File: config.mk
export PLATFORM = asap7
export DESIGN_NAME = alu_arbiter
export DESIGN_NICKNAME = d
export VERILOG_FILES = /design/src/rtl/alu_arbiter.sv
export SDC_FILE = /design/constraint.sdc
export NUM_CORES = 1
export LEC_CHECK = 0
export BUFFER_PORTS_ARGS = -buffer_cell BUFx2_ASAP7_75t_R
export CORE_ASPECT_RATIO = 0.8
export CORE_MARGIN = 2
export CORE_UTILIZATION = 40
export CORNER = BC
export CTS_BUF_LIST = BUFx2_ASAP7_75t_R
export CTS_CLUSTER_DIAMETER = 10
export CTS_CLUSTER_SIZE = 25
export DETAILED_ROUTE_END_ITERATION = 10
export PLACE_DENSITY = 0.8
export SETUP_SLACK_MARGIN = 50.0
export SYNTH_ARGS = -nofsm -noshare
export SYNTH_HDL_FRONTEND = slang
export SYNTH_SLANG_ARGS = --single-unit
File: constraint.sdc
# times in ps, capacitances in fF
create_clock -name clk -period 200 [get_ports clk]
set_clock_uncertainty 5 [all_clocks]
set_input_delay 10 -clock clk [delete_from_list [all_inputs] [get_ports clk]]
set_output_delay 10 -clock clk [all_outputs]
set_load 5 [all_outputs]
File: src/rtl/alu_arbiter.sv
// alu_arbiter
//   Shares the single combinational ALU of the MUSA core between two
//   requesters (0: execute stage, 1: branch/address unit). A combinational
//   round-robin arbiter picks at most one requester per cycle and drives
//   that requester's operands onto the ALU. The ALU result and flags are
//   captured on the following clock edge into a per-requester response
//   register. That register is held until the requester consumes it.
//
// Optional feature (macro ALU_ARB_LOCK_EN):
//   Adds req0_lock / req1_lock. A grant with lock set makes the arbiter
//   serve only that requester until it is granted again with lock clear.
//
// Ports:
//   clk, reset                  clock, asynchronous active-high reset
//   reqN_valid/op1/op2/func     request from requester N (not registered)
//   reqN_ready                  grant to N this cycle (combinational)
//   reqN_lock                   lock request (ALU_ARB_LOCK_EN only)
//   rspN_valid/result/flags     response register, flags = {ovf, zero, eq, above}
//   rspN_ready                  requester N consumes the response this cycle
//   alu_op1/op2/func            ALU operand drive, zero when idle
//   alu_result, alu_overflow, alu_zero, alu_equals, alu_above  ALU outputs
module alu_arbiter #(
  parameter int WIDTH  = 32,
  parameter int FUNC_W = 3
) (
  input  logic              clk,
  input  logic              reset,
  input  logic              req0_valid,
  input  logic [WIDTH-1:0]  req0_op1,
  input  logic [WIDTH-1:0]  req0_op2,
  input  logic [FUNC_W-1:0] req0_func,
  output logic              req0_ready,
  input  logic              req1_valid,
  input  logic [WIDTH-1:0]  req1_op1,
  input  logic [WIDTH-1:0]  req1_op2,
  input  logic [FUNC_W-1:0] req1_func,
  output logic              req1_ready,
`ifdef ALU_ARB_LOCK_EN
  input  logic              req0_lock,
  input  logic              req1_lock,
`endif
  output logic              rsp0_valid,
  output logic [WIDTH-1:0]  rsp0_result,
  output logic [3:0]        rsp0_flags,
  input  logic              rsp0_ready,
  output logic              rsp1_valid,
  output logic [WIDTH-1:0]  rsp1_result,
  output logic [3:0]        rsp1_flags,
  input  logic              rsp1_ready,
  output logic [WIDTH-1:0]  alu_op1,
  output logic [WIDTH-1:0]  alu_op2,
  output logic [FUNC_W-1:0] alu_func,
  input  logic [WIDTH-1:0]  alu_result,
  input  logic              alu_overflow,
  input  logic              alu_zero,
  input  logic              alu_equals,
  input  logic              alu_above
);

  typedef enum logic {EMPTY = 1'b0, FULL = 1'b1} slot_t;

  slot_t             slot0_p1, slot0_nxt;
  slot_t             slot1_p1, slot1_nxt;
  logic              last_grant_p1;
  logic [WIDTH-1:0]  rsp0_result_p1, rsp1_result_p1;
  logic [3:0]        rsp0_flags_p1, rsp1_flags_p1;
  logic              elig0, elig1;
  logic              allow0, allow1;
  logic              grant0, grant1;

`ifdef ALU_ARB_LOCK_EN
  logic locked_p1;
  logic lock_owner_p1;
`endif

  // ---- stage p0: eligibility, grant and ALU drive (combinational) ----
  always_comb begin
    allow0 = 1'b1;
    allow1 = 1'b1;
`ifdef ALU_ARB_LOCK_EN
    // While locked, the non-owner is masked out even if eligible.
    if (locked_p1) begin
      allow0 = (lock_owner_p1 == 1'b0);
      allow1 = (lock_owner_p1 == 1'b1);
    end
`endif
    // A full slot that is being consumed this cycle can accept a new result.
    elig0  = req0_valid && ((slot0_p1 == EMPTY) || rsp0_ready) && allow0;
    elig1  = req1_valid && ((slot1_p1 == EMPTY) || rsp1_ready) && allow1;
    grant0 = 1'b0;
    grant1 = 1'b0;
    if (!reset) begin
      if (elig0 && elig1) begin
        grant0 = last_grant_p1;
        grant1 = !last_grant_p1;
      end else begin
        grant0 = elig0;
        grant1 = elig1;
      end
    end
  end

  assign req0_ready = grant0;
  assign req1_ready = grant1;

  always_comb begin
    alu_op1  = '0;
    alu_op2  = '0;
    alu_func = '0;
    if (grant0) begin
      alu_op1  = req0_op1;
      alu_op2  = req0_op2;
      alu_func = req0_func;
    end else if (grant1) begin
      alu_op1  = req1_op1;
      alu_op2  = req1_op2;
      alu_func = req1_func;
    end
  end

  // Response slot next state: a grant always fills (or overwrites) the slot.
  always_comb begin
    slot0_nxt = slot0_p1;
    slot1_nxt = slot1_p1;
    if (grant0)
      slot0_nxt = FULL;
    else if ((slot0_p1 == FULL) && rsp0_ready)
      slot0_nxt = EMPTY;
    if (grant1)
      slot1_nxt = FULL;
    else if ((slot1_p1 == FULL) && rsp1_ready)
      slot1_nxt = EMPTY;
  end

  // ---- stage p1: response capture registers ----
  always_ff @(posedge clk or posedge reset) begin
    if (reset) begin
      slot0_p1       <= EMPTY;
      slot1_p1       <= EMPTY;
      last_grant_p1  <= 1'b1;
      rsp0_result_p1 <= '0;
      rsp1_result_p1 <= '0;
      rsp0_flags_p1  <= '0;
      rsp1_flags_p1  <= '0;
    end else begin
      slot0_p1 <= slot0_nxt;
      slot1_p1 <= slot1_nxt;
      if (grant0) begin
        rsp0_result_p1 <= alu_result;
        rsp0_flags_p1  <= {alu_overflow, alu_zero, alu_equals, alu_above};
        last_grant_p1  <= 1'b0;
      end else if (grant1) begin
        rsp1_result_p1 <= alu_result;
        rsp1_flags_p1  <= {alu_overflow, alu_zero, alu_equals, alu_above};
        last_grant_p1  <= 1'b1;
      end
    end
  end

`ifdef ALU_ARB_LOCK_EN
  // Only the owner can be granted while locked, so any grant simply
  // (re)loads the lock state from that requester's lock bit.
  always_ff @(posedge clk or posedge reset) begin
    if (reset) begin
      locked_p1     <= 1'b0;
      lock_owner_p1 <= 1'b0;
    end else if (grant0) begin
      locked_p1     <= req0_lock;
      lock_owner_p1 <= 1'b0;
    end else if (grant1) begin
      locked_p1     <= req1_lock;
      lock_owner_p1 <= 1'b1;
    end
  end
`endif

  assign rsp0_valid  = (slot0_p1 == FULL);
  assign rsp1_valid  = (slot1_p1 == FULL);
  assign rsp0_result = rsp0_result_p1;
  assign rsp1_result = rsp1_result_p1;
  assign rsp0_flags  = rsp0_flags_p1;
  assign rsp1_flags  = rsp1_flags_p1;

endmodule

Yosys cells after proc, flatten, opt, wreduce, memory -nomap -nowiden. Cells that the tools add are included. W data, S select, Z words.

Bits in registers: 75. Latch bits: 0. Bits in writable memories: 0. Memory bits (read-only): 0. Input port bits: 176. Logic and storage cells: 38. Memories kept: 0.

Add/sub/neg operators: 0. Multiply operators: 0. Div/mod/pow operators: 0. $lt $le $gt $ge: 0. Equality and inequality tests: 0. Shift-type cells: 0. Mux-type cells: 16. Bitwise operators: 3. Reductions and logical operators: 12.

Operator list (number): $mux W32 (4); $mux W1 (10); $mux W3 (2); $reduce_bool A2 Y1 (3); $logic_and A1 B1 Y1 (5); $not A1 Y1 (3); $logic_or A1 B1 Y1 (2); $reduce_and A2 Y1 (1); $logic_not A1 Y1 (1).

Longest topological paths before layout. Gate-level depths: netlist of run 1.

Word-level depth: 8. Depth in mapped cells: 6. Depth with buffers taken out: 4.

Worst setup path after synthesis of run 1. OpenSTA, ideal clock, no wires.

Path type: reg2out. From: register slot1_p1 (netlist: rsp1_valid). To: output alu_op1[10]. Arrival: 172.7 ps. Data required time: 185.0 ps. Setup slack: 12.3 ps. Stages on the path, launching flop included: 7. Cell sequence: DFFASRHQNx1 OA211x2 OR3x2 INVx3 BUFx12f BUFx6f AO32x1.

Cells in the longest elaborated chain, start to end: 8. Elaborated cells on any way between the ends: 10. Classes of those cells: mux (6); bitwise (1); reduce/logical (3).

RTL lines: start, declared (RTL line 63) `slot_t slot1_p1, slot1_nxt;`; start signal, assigned (RTL line 147) `slot1_p1 <= slot1_nxt;`; $not A1 Y1 (*) (RTL line 89) `elig1 = req1_valid && ((slot1_p1 == EMPTY) || rsp1_ready) && allow1;`; $logic_or A1 B1 Y1 (*) (RTL line 89); $logic_and A1 B1 Y1 (*) (RTL line 89); $logic_and A1 B1 Y1 (RTL line 93) `if (elig0 && elig1) begin`; $mux W1 (RTL line 93); $mux W1 (RTL line 92) `if (!reset) begin`; $mux W32 (RTL line 114) `end else if (grant1) begin`; $mux W32 (*) (RTL line 110) `if (grant0) begin`; end, declared (RTL line 50) `output logic [WIDTH-1:0] alu_op1,`.

Every way passes the cells marked *; elsewhere a longest branch is shown, timed or not.

Final worst setup path of run 1.
From: register last_grant_p1. To: output alu_op2[4].

Cells in the longest elaborated chain, start to end: 5. Elaborated cells on any way between the ends: 7. Classes of those cells: mux (6); reduce/logical (1).

RTL lines: start, declared (RTL line 64) `logic last_grant_p1;`; start signal, assigned (RTL line 140) `last_grant_p1 <= 1'b1;`; start signal, assigned (RTL line 151) `last_grant_p1 <= 1'b0;`; start signal, assigned (RTL line 155) `last_grant_p1 <= 1'b1;`; $logic_not A1 Y1 (RTL line 95) `grant1 = !last_grant_p1;`; $mux W1 (RTL line 93); $mux W1 (RTL line 92); $mux W32 (RTL line 114); $mux W32 (*) (RTL line 110); end, declared (RTL line 51) `output logic [WIDTH-1:0] alu_op2,`.

Marks and branches as above.

==> flow_summary.yaml, run 1 <==
worst_setup_path:
  cp-startpoint: "last_grant_p1"
  critPathMaxFanout: 7
  critical_path.startpoint_type: "flop"
  critPathArrivalTime_ps: 225
  critical_path.endpoint: "alu_op2[4]"
  crit_path_max_incr_delay_ps: 47
  r2r_setup_slk_ps: -7
  critPathCaptureType: "output port"
  worst-endpoint-required_ps: 185
  critPathSlowestCell: "DFFASRHQNx1_ASAP7_75t_R"
  worstPathCellList: "OA211x2 -> OR3x2 -> INVx3 -> BUFx12f -> AO32x2 -> BUFx6f"
  critical_path.reg2reg.startpoint: "rsp0_valid"
  reg2reg_depth: 8
  critical_path.reg2reg.endpoint: "rsp1_result[25]"
  setup.worst_path.class: "reg2out"
logic_synthesis:
  instance_count_of_the_mapped_netlist: 413
  synth_largest_area_cell: "DFFASRHQNx1_ASAP7_75t_R"
  postSynth.asyncResetShare_pct: 100.0
  xor_and_xnor_fraction_of_the_mapped_netlist_area_pct: 0
  synth_simple_gate_area_share_pct: 11.40
  yosysMostFrequentCell: "INVx1_ASAP7_75t_R"
  postSynthRegisterBits: 75
  synthDistinctLibCells: 20
  yosysWarnings: 1
  synth-adder-area-share_pct: 0
  portion_of_synthesized_cell_area_occupied_by_the_leading_cell_type_pct: 48.64
  post_synth.cell_area_avg_um2: 0.1415
  synthesis.area_um2: 58.45
  synth-seq-area-share_pct: 48.64
  synth_comb_area_leader: "compound AO/OA/AOI/OAI gates"
  postSynth.topFlopCell: "DFFASRHQNx1_ASAP7_75t_R"
  synth-compound-area-share_pct: 27.81
  synth_top_cells_by_area: "DFFASRHQNx1_ASAP7_75t_R, OA21x2_ASAP7_75t_R, AO32x1_ASAP7_75t_R, OR2x2_ASAP7_75t_R, INVx1_ASAP7_75t_R"
  top_cells_by_count_synth: "INVx1_ASAP7_75t_R, DFFASRHQNx1_ASAP7_75t_R, OA21x2_ASAP7_75t_R"
global_route:
  grt_remaining_overflow: 0
  first_global_vias: 6422
  grt.total_usage_pct: 12.05
  grt_start_max_net_pins: 41
  wire_length_of_the_first_global_routing_pass_um: 3805
clock_tree:
  cts_root_buf: "BUFx2_ASAP7_75t_R"
  clock_tree.htree_level_count: 3
  tritoncts: "built"
  cts.clk_slew.worst_paths_ps: 31
  cts_buffer_depth: 2
  clock_sinks: 75
  later_pin_clock_latency_in_the_skew_report_ps: 46
  numCtsBuffers: 9
timing:
  final-hold-violation-count: 0
  final-max-slew-violation-count: 0
  final.setup.worst_slack_ps: -40.43
  slew-limit-headroom_pct: 73.77
  rsz0062_at_grt: "true"
  tightestPinTransition_ps: 83.94
  finalCriticalPeriod_ps: 240.4
  final-setup-viol-count: 86
  max_freq_mhz: 4159
  min_period_over_period_pct: 120.2
place:
  place_ws_ps: 6.644
  numPlacedInstances: 865
  port_buffers: 318
  dpl-instance-area_um2: 86.36
  gp_congestion: 0.6830
  dp.final_hpwl_um: 1965
power_and_ir_drop:
  max-vdd-ir-drop_uv: 7609
  power_switching_uw: 970.6
  power.static_leakage_uw: 0.06565
  seq_power_share_pct: 32.1
  net_switching_fraction_of_the_power_pct: 40.59
  power.combinational.fraction_pct: 55.6
  power.share.clock_pct: 12.3
  power_report.internal_total_uw: 1421
  power_density_over_the_cells_nw_per_um2: 22840
  power_consumption_uw: 2391
detailed_routing:
  detailroute.via_count: 6806
  remaining_drc_errors: 0
  route.detailed.vias_per_inst: 6.779
  wire_per_inst_um: 2.763
  router_iterations_before_antenna_repair: 4
  totalWireLength_um: 2774
  detail_route.iter0.violations: 200
  ant_nets_after_route: 0
floorplan:
  die_width_um: 17.52
  num_io_pins: 319
  floorplan.die_area_um2: 259.4
  fp-row-count: 39
  initial_core_util_pct: 41.28
  chip_height_um: 14.81
  floorplan.core_area_um2: 141.6
cells_and_area:
  num_antenna_cells: 0
  final_cell_area_um2: 104.7
  share_of_post_route_cells_with_drive_strength_above_1_pct: 74.08
  fin_util_pct: 73.94
  design.final.nets: 1097
  finalNonFillerCells: 1004
  syn_to_final_growth_pct: 79.10
  fillCellCount: 665
hold_path:
  worst_hold_path_type: "in2reg"
job:
  number_of_violations_of_the_max_capacitance_limit: 0
run_status:
  result_of_the_run: "complete, but fails checks"
  failing_checks: "negative setup slack"
## how the worst min path moves through the flow
| stage | slack [ps] | startpoint | cells after the start | end |
|---|---|---|---|---|
| floorplan | 0.5 | rsp0_ready | 1 | rsp0_valid |
| global placement | 16 | rsp1_ready | 2 | rsp1_valid |
| detailed placement | 17 | rsp1_ready | 2 | rsp1_valid |
| CTS | 2 | alu_result[22] | 5 | rsp0_result[22] |
| global route | 0.8 | alu_result[15] | 5 | rsp1_result[15] |
| finish | 4 | alu_result[22] | 5 | rsp0_result[22] |
## layer usage
metal | GRT usage, % | up-vias | wire [um]
M1 | - | 2353 | -
M2 | 19.50 | 3492 | 720
M3 | 22.88 | 754 | 1211
M4 | 10.93 | 207 | 561
M5 | 6.718 | 0 | 281
M6 | 0 | 0 | 0
M7 | 0 | - | 0
## cell usage in the layout (no fill, tap or decap), drive strengths merged
master	Yosys	routed
OAI21	4	4
AO211	1	1
OR2	72	72
AO32	67	67
NOR2	1	1
BUF	36	463
DFFASRHQN	75	75
INV	78	90
TIEHI	1	75
OA211	1	1
OR3	2	2
OA21	74	74
NAND2	1	1
## registers in the layout, indices dropped and copies added (netlist names)
signal and flops:
rsp0_result 32, rsp1_result 32, rsp0_flags 4, rsp1_flags 4, last_grant_p1 1, rsp0_valid 1, rsp1_valid 1
## worst max-delay path: cells and delay by family, from the launching register on
kind	cells	cell delay, ps
buf+inv	3	46
compound gates	2	51
simple gates	1	31
flops	1	47
## cells by family (layout without fill, tap and decap cells)
kind of cell           Yosys count  count (layout)
AO/OA/AOI/OAI                  147             147
buffers and inverters          114             553
AND/OR/NAND/NOR                 76              76
flip-flops                      75              75
other                            1              75
## area by class of cell
cell class | instances | area, um^2 | area share (%)
sequential | 75 | 28.43 | 27.16
tap | 78 | 2.274 | 2.173
clock buffer | 9 | 0.6561 | 0.6267
inverter | 78 | 3.558 | 3.398
multi-input combinational | 223 | 23.74 | 22.67
tie | 75 | 3.281 | 3.134
timing repair buffer | 454 | 41.63 | 39.76
timing repair inverter | 5 | 0.5832 | 0.5571
clock inverter | 7 | 0.5395 | 0.5153
## power by group through the flow
stage          combinational [uW]  clock (uW)  sequential, uW
2_1_floorplan                 787           0             781
3_3_place_gp                 1120           0             784
3_5_place_dp                 1130           0             785
4_1_cts                      1280         297             768
5_1_grt                      1370         311             773
6_report                     1330         294             767
## what timing repair did
action | in CTS | in global routing
endpoints found under the hold margin | 96 | 0
resized for setup | 220 | 52
gates cloned | 12 | 11
endpoints found under the setup margin | 145 | 146
hold buffers | 85 | 0
setup buffers | 10 | 5
pin swaps | 9 | 7
## per-stage QoR
| step | hold WS [ps] | setup TNS [ps] |
|---|---|---|
| after floorplan | 0.5359 | 0 |
| after global placement | 16.17 | 0 |
| after detailed placement | 16.84 | 0 |
| after CTS | 2.268 | -2687 |
| after global routing | 0.8270 | -3317 |
| final | 3.691 | -2660 |
(Power assumes the default switching activity.)
==> run 2: changes to the inputs <==
--- a/config.mk
+++ b/config.mk
@@ -5,16 +5,17 @@
 export SDC_FILE = /design/constraint.sdc
 export NUM_CORES = 1
 export LEC_CHECK = 0
+export ABC_AREA = 1
 export BUFFER_PORTS_ARGS = -buffer_cell BUFx2_ASAP7_75t_R
 export CORE_ASPECT_RATIO = 0.8
 export CORE_MARGIN = 2
-export CORE_UTILIZATION = 40
+export CORE_UTILIZATION = 46
 export CORNER = BC
 export CTS_BUF_LIST = BUFx2_ASAP7_75t_R
 export CTS_CLUSTER_DIAMETER = 10
 export CTS_CLUSTER_SIZE = 25
 export DETAILED_ROUTE_END_ITERATION = 10
-export PLACE_DENSITY = 0.8
+export PLACE_DENSITY = 0.81
 export SETUP_SLACK_MARGIN = 50.0
 export SYNTH_ARGS = -nofsm -noshare
 export SYNTH_HDL_FRONTEND = slang
==> run 2 against run 1 <==
The run still ends with negative setup slack unresolved. Cell count increased by 32%. Largest power group unchanged. Sequential cell count unchanged. Highest routed layer unchanged. Critical endpoint is now alu_op1[29]. Synthesized cell count increased by 57%. Sequential power decreased by 7.0%. Hold slack got worse by 1.8 ps. Critical path depth increased by 1. Cell area increased by 53%.
==> flow_summary.yaml, run 2 <==
clock_tree:
  tritoncts: "built"
  clock_sinks: 75
  clock_tree.htree_level_count: 3
  later_pin_clock_latency_in_the_skew_report_ps: 48
  cts_root_buf: "BUFx2_ASAP7_75t_R"
  cts_buffer_depth: 2
  numCtsBuffers: 9
  cts.clk_slew.worst_paths_ps: 28
global_route:
  use_m4_pct: 7.700
  grt.total_usage_pct: 12.51
  wire_length_of_the_first_global_routing_pass_um: 5139
  grt_start_max_net_pins: 29
  gr-max-usage-layer: "M3"
  grt_remaining_overflow: 0
  groute.layer.m3.usage_pct: 24.06
  grtUsagem2_pct: 23.52
  first_global_vias: 8679
timing:
  tightestPinTransition_ps: 81.81
  final-max-slew-violation-count: 0
  slew-limit-headroom_pct: 74.44
  finalCriticalPeriod_ps: 251.1
  final-hold-violation-count: 0
  final.setup.worst_slack_ps: -51.15
  min_period_over_period_pct: 125.6
  final-setup-viol-count: 124
  rsz0062_at_grt: "true"
  max_freq_mhz: 3982
place:
  dp.final_hpwl_um: 2376
  numPlacedInstances: 1125
  gp_congestion: 0.6211
  dpl-instance-area_um2: 126.3
  port_buffers: 318
logic_synthesis:
  postSynth.topFlopCell: "DFFASRHQNx1_ASAP7_75t_R"
  synth-seq-area-share_pct: 30.72
  yosysWarnings: 1
  yosysMostFrequentCell: "NAND3x1_ASAP7_75t_R"
  instance_count_of_the_mapped_netlist: 650
  synthDistinctLibCells: 15
  synth_largest_area_cell: "NAND3x1_ASAP7_75t_R"
  synthesis.area_um2: 92.55
  post_synth.cell_area_avg_um2: 0.1424
  portion_of_synthesized_cell_area_occupied_by_the_leading_cell_type_pct: 35.70
  synth_top_cells_by_area: "NAND3x1_ASAP7_75t_R, DFFASRHQNx1_ASAP7_75t_R, NAND2x1_ASAP7_75t_R, OAI21x1_ASAP7_75t_R, INVx1_ASAP7_75t_R"
  top_cells_by_count_synth: "NAND3x1_ASAP7_75t_R, NAND2x1_ASAP7_75t_R, INVx1_ASAP7_75t_R"
  postSynth.asyncResetShare_pct: 100.0
  postSynthRegisterBits: 75
detailed_routing:
  detailroute.via_count: 8904
  wire_per_inst_um: 2.731
  router_iterations_before_antenna_repair: 4
  ant_nets_after_route: 0
  remaining_drc_errors: 0
  route.detailed.vias_per_inst: 6.740
  detail_route.iter0.violations: 99
  totalWireLength_um: 3607
floorplan:
  floorplan.die_area_um2: 331.4
  num_io_pins: 319
  fp-row-count: 46
  initial_core_util_pct: 47.26
  chip_height_um: 16.69
  die_width_um: 19.86
  floorplan.core_area_um2: 195.8
cells_and_area:
  fillCellCount: 683
  finalNonFillerCells: 1321
  fin_util_pct: 81.89
  syn_to_final_growth_pct: 73.28
  design.final.nets: 1400
  mostFrequentLayoutCell: "BUFx2_ASAP7_75t_R"
  most-common-layout-cells: "BUFx2_ASAP7_75t_R, NAND3x1_ASAP7_75t_R, NAND2x1_ASAP7_75t_R"
  share_of_post_route_cells_with_drive_strength_above_1_pct: 54.35
  num_antenna_cells: 0
  final_cell_area_um2: 160.4
worst_setup_path:
  r2r_setup_slk_ps: -24
  critPathArrivalTime_ps: 236
  critPathSlowestCell: "DFFASRHQNx1_ASAP7_75t_R"
  reg2reg_depth: 12
  worstPathCellList: "OAI21x1 -> NOR2x2 -> BUFx6f -> BUFx12f -> NAND3x2 -> NAND2x2 -> BUFx6f"
  crit_path_max_incr_delay_ps: 48
  worst-endpoint-required_ps: 185
  critical_path.startpoint_type: "flop"
  critPathMaxFanout: 19
  cp_top_family: "simple AND/OR/NAND/NOR gates"
  critical_path.reg2reg.endpoint: "rsp0_result[1]"
  critical_path.reg2reg.startpoint: "rsp1_valid"
  setup.worst_path.class: "reg2out"
  timing.critical_path.buf_inv: 3
  critPathCaptureType: "output port"
  critical_path.most_common_cell: "BUFx6f_ASAP7_75t_R"
power_and_ir_drop:
  power.static_leakage_uw: 0.1056
  power_consumption_uw: 3082
  max-vdd-ir-drop_uv: 9590
  power_density_over_the_cells_nw_per_um2: 19220
hold_path:
  worst_hold_path.num_cells: 6
  worst_hold_path_type: "in2reg"
  min_to: "rsp1_result[25]"
  start_point_of_the_worst_hold_path: "req0_valid"
run_status:
  failing_checks: "negative setup slack"
  result_of_the_run: "complete, but fails checks"
job:
  number_of_violations_of_the_max_capacitance_limit: 0
-- run 2: cell types whose count changed in the layout (fill, tap and decap cells not counted), moves of 24 or more --
| cell | previous run | this run |
|---|---|---|
| BUFx3_ASAP7_75t_R | 28 | 87 |
| NAND3x1_ASAP7_75t_R | 0 | 141 |
| NAND2x1_ASAP7_75t_R | 1 | 114 |
| AO32x2_ASAP7_75t_R | 57 | 0 |
| NAND2x2_ASAP7_75t_R | 0 | 29 |
| OAI21x1_ASAP7_75t_R | 4 | 76 |
| OA21x2_ASAP7_75t_R | 74 | 0 |
| OR2x2_ASAP7_75t_R | 72 | 0 |
| NAND3x2_ASAP7_75t_R | 0 | 65 |
| BUFx12f_ASAP7_75t_R | 13 | 37 |
-- run 2: worst max path at each step --
| stage | startpoint | to | cells past startpoint |
|---|---|---|---|
| after floorplan | rsp1_valid | alu_op1[27] | 6 |
| after global placement | rsp1_valid | alu_op2[5] | 7 |
| after detailed placement | rsp1_valid | alu_op2[5] | 7 |
| after CTS | rsp1_valid | alu_op1[11] | 6 |
| after global routing | rsp0_valid | alu_op1[29] | 7 |
| final | rsp0_valid | alu_op1[29] | 7 |
-- run 2: logic make-up after synthesis --
group | after synthesis | share of synthesized area, %
other | 1 | 0.04726
AOI/OAI and AO/OA | 79 | 9.924
and+or+nand+nor | 354 | 49.81
DFF | 75 | 30.72
buffers and inverters | 141 | 9.499
-- run 2: metrics by stage --
| step | setup slack (ps) | hold WS [ps] | setup TNS, ps |
|---|---|---|---|
| global placement | 7.360 | 16.38 | 0 |
| global route | -58.71 | 0.6731 | -4549 |
| CTS | -43.45 | 2.831 | -2943 |
| floorplan | 16.87 | 0.6632 | 0 |
| finish | -51.15 | 1.928 | -3634 |
| detailed placement | 1.842 | 16.71 | 0 |
-- run 2: routing by layer --
metal / part of all wire [%] / wire length, um
M2: 28 / 1016
M3: 47 / 1688
M4: 16 / 566
M5: 9.3 / 335
M6: 0 / 0
M7: 0 / 0
-- run 2: cell type report --
cell class / instances / area (um^2) / area share (%)
Clock buffer: 11 / 0.8019 / 0.5000
Clock inverter: 5 / 0.3645 / 0.2273
Inverter: 84 / 3.922 / 2.445
Multi-Input combinational cell: 433 / 65.62 / 40.92
Sequential cell: 75 / 28.43 / 17.73
Tap cell: 92 / 2.683 / 1.673
Tie cell: 75 / 3.281 / 2.045
Timing Repair Buffer: 546 / 55.27 / 34.46
-- run 2: where the power goes --
part / switching, uW / total, uW / internal [uW] / leakage, uW
clock: 208 / 294 / 85.8 / 0.000723
sequential: 44.6 / 713 / 668 / 0.00855
combinational: 1220 / 2080 / 856 / 0.0963
-- run 2: worst reg2reg max path: stages, from the launching register on --
cell	delay (ps)
DFFASRHQNx1_ASAP7_75t_R	55
INVx2_ASAP7_75t_R	12
AOI21x1_ASAP7_75t_R	12
NAND2x2_ASAP7_75t_R	13
BUFx6f_ASAP7_75t_R	19
BUFx6f_ASAP7_75t_R	16
BUFx6f_ASAP7_75t_R	12
BUFx6f_ASAP7_75t_R	10
BUFx6f_ASAP7_75t_R	10
BUFx6f_ASAP7_75t_R	13
BUFx12f_ASAP7_75t_R	16
NAND3x1_ASAP7_75t_R	10
NAND2x1_ASAP7_75t_R	9
-- run 2: timing repair --
action | in CTS | in global routing
hold buffers | 121 | 0
endpoints found under the hold margin | 98 | 0
cloned | 20 | 3
pin swaps | 19 | 64
setup buffers | 26 | 10
endpoints found under the setup margin | 146 | 169
gates resized for setup | 222 | 89
==> run 3: changes to the inputs <==
--- a/config.mk
+++ b/config.mk
@@ -15,7 +15,7 @@
 export CTS_CLUSTER_DIAMETER = 10
 export CTS_CLUSTER_SIZE = 25
 export DETAILED_ROUTE_END_ITERATION = 10
-export PLACE_DENSITY = 0.81
+export PLACE_DENSITY_LB_ADDON = 0.12
 export SETUP_SLACK_MARGIN = 50.0
 export SYNTH_ARGS = -nofsm -noshare
 export SYNTH_HDL_FRONTEND = slang
==> run 3 against run 2 <==
The run still ends with negative setup slack unresolved. Register-to-register slack lost 10 ps. Critical path depth shrank 1. Cell area shrank 6.3%. Combinational power shrank 12%. Sequential cell count is the same. Wire length shrank 11%. Power shrank 8.0%.
==> flow_summary.yaml, run 3 (synthesis gave the netlist of run 2 again) <==
run_status:
  result_of_the_run: "complete, but fails checks"
  failing_checks: "negative setup slack"
timing:
  rsz0062_at_grt: "true"
  slew-limit-headroom_pct: 74.14
  final-setup-viol-count: 119
  final.setup.worst_slack_ps: -56.08
  final.hold.worst_slack_ps: 5.552
  tightestPinTransition_ps: 82.74
  finalCriticalPeriod_ps: 256.1
  final-max-slew-violation-count: 0
  final-hold-violation-count: 0
  min_period_over_period_pct: 128.0
  max_freq_mhz: 3905
worst_setup_path:
  critPathArrivalTime_ps: 241
  reg2reg_depth: 10
  critical_path.reg2reg.endpoint: "rsp0_flags[2]"
  critical_path.startpoint_type: "flop"
  worst-endpoint-required_ps: 185
  critPathCaptureType: "output port"
  setup.worst_path.class: "reg2out"
  critical_path.reg2reg.startpoint: "rsp1_valid"
  critPathMaxFanout: 22
  r2r_setup_slk_ps: -34
cells_and_area:
  most-common-layout-cells: "BUFx2_ASAP7_75t_R, NAND3x1_ASAP7_75t_R, NAND2x1_ASAP7_75t_R"
  num_antenna_cells: 0
  share_of_post_route_cells_with_drive_strength_above_1_pct: 52.18
  finalNonFillerCells: 1307
  mostFrequentLayoutCell: "BUFx2_ASAP7_75t_R"
  design.final.nets: 1387
  fillCellCount: 906
  syn_to_final_growth_pct: 62.40
detailed_routing:
  router_iterations_before_antenna_repair: 4
  remaining_drc_errors: 0
  route.detailed.vias_per_inst: 6.489
  ant_nets_after_route: 0
  detail_route.iter0.violations: 144
  totalWireLength_um: 3200
  detailroute.via_count: 8481
  wire_per_inst_um: 2.448
clock_tree:
  tritoncts: "built"
  cts_root_buf: "BUFx2_ASAP7_75t_R"
  cts_buffer_depth: 2
  cts.clk_slew.worst_paths_ps: 30
  clock_sinks: 75
  clock_tree.htree_level_count: 3
  later_pin_clock_latency_in_the_skew_report_ps: 49
  numCtsBuffers: 9
floorplan:
  die_width_um: 19.86
  floorplan.core_area_um2: 195.8
  fp-row-count: 46
  num_io_pins: 319
  floorplan.die_area_um2: 331.4
  initial_core_util_pct: 47.26
  chip_height_um: 16.69
power_and_ir_drop:
  power_switching_uw: 1399
  power.combinational.fraction_pct: 64.9
  max-vdd-ir-drop_uv: 8454
  power.share.clock_pct: 10.0
  net_switching_fraction_of_the_power_pct: 49.31
  power.static_leakage_uw: 0.09186
  power_density_over_the_cells_nw_per_um2: 18870
  power_report.internal_total_uw: 1438
  seq_power_share_pct: 25.1
global_route:
  grt.total_usage_pct: 10.82
  wire_length_of_the_first_global_routing_pass_um: 4526
  grt_remaining_overflow: 0
  grt_start_max_net_pins: 34
  first_global_vias: 8037
place:
  gp_congestion: 0.6018
  port_buffers: 318
  numPlacedInstances: 1124
  dp.final_hpwl_um: 2306
job:
  number_of_violations_of_the_max_capacitance_limit: 0
hold_path:
  worst_hold_path_type: "in2async"
## run 3: through the flow
step | total power [uW] | setup TNS, ps | setup slack (ps) | instance area, um^2 | util [%]
floorplan | 1885 | 0 | 16.87 | 100.8 | -
global placement | 2264 | -0.7890 | -0.4087 | 125.2 | 63.93
detailed placement | 2270 | -15.76 | -1.886 | 125.2 | 63.93
CTS | 2686 | -3051 | -44.13 | 141.8 | 72.39
global route | 2928 | -4422 | -57.23 | 150.3 | 76.75
finish | 2837 | -3662 | -56.08 | 150.3 | 76.75
## run 3: critical path, cell delays in order (launching register included)
cell,delay (ps)
DFFASRHQNx1_ASAP7_75t_R,49
OAI21x1_ASAP7_75t_R,18
NOR2x2_ASAP7_75t_R,21
BUFx16f_ASAP7_75t_R,24
NAND3x2_ASAP7_75t_R,32
NAND2x2_ASAP7_75t_R,9
BUFx6f_ASAP7_75t_R,15
## run 3: per-layer routing
| metal | global-route usage (%) | routed length [um] |
|---|---|---|
| M6 | 0 | 0 |
| M4 | 7.417 | 527 |
| M7 | 0 | 0 |
| M2 | 21.39 | 953 |
| M5 | 6.299 | 310 |
| M3 | 18.82 | 1408 |
## run 3: repair_timing
item | in CTS | in global routing
cloned | 1 | 3
hold buffers | 119 | 0
setup buffers | 12 | 33
endpoints found under the hold margin | 91 | 0
setup endpoints to repair | 146 | 151
resized for setup | 96 | 96
pin swaps | 12 | 19
## run 3: layout make-up
cell class                      count  area [um^2]  area share, %
Tap cell                           92        2.683          1.785
Clock inverter                      6       0.4082         0.2716
Sequential cell                    75        28.43          18.92
Inverter                           84        3.762          2.503
Multi-Input combinational cell    433        63.39          42.18
Tie cell                           75        3.281          2.183
Timing Repair Buffer              533        47.69          31.73
Clock buffer                        9       0.6561         0.4365
## run 3: worst max path at each step
stage / cells after the start / end / slack, ps / startpoint
after CTS: 7 / alu_op1[28] / -44 / rsp0_valid
after global routing: 6 / alu_op1[16] / -57 / rsp1_valid
final: 6 / alu_op1[12] / -56 / rsp1_valid
after floorplan: 6 / alu_op1[27] / 17 / rsp1_valid
after global placement: 6 / alu_op1[22] / -0.4 / rsp0_valid
after detailed placement: 6 / alu_op1[26] / -2 / rsp0_valid
## run 3: power groups by stage
stage               Sequential [uW]  Combinational, uW  Clock [uW]
detailed placement              727               1540           0
CTS                             712               1690         283
global route                    719               1910         300
finish                          712               1840         283
global placement                726               1540           0
floorplan                       723               1160           0
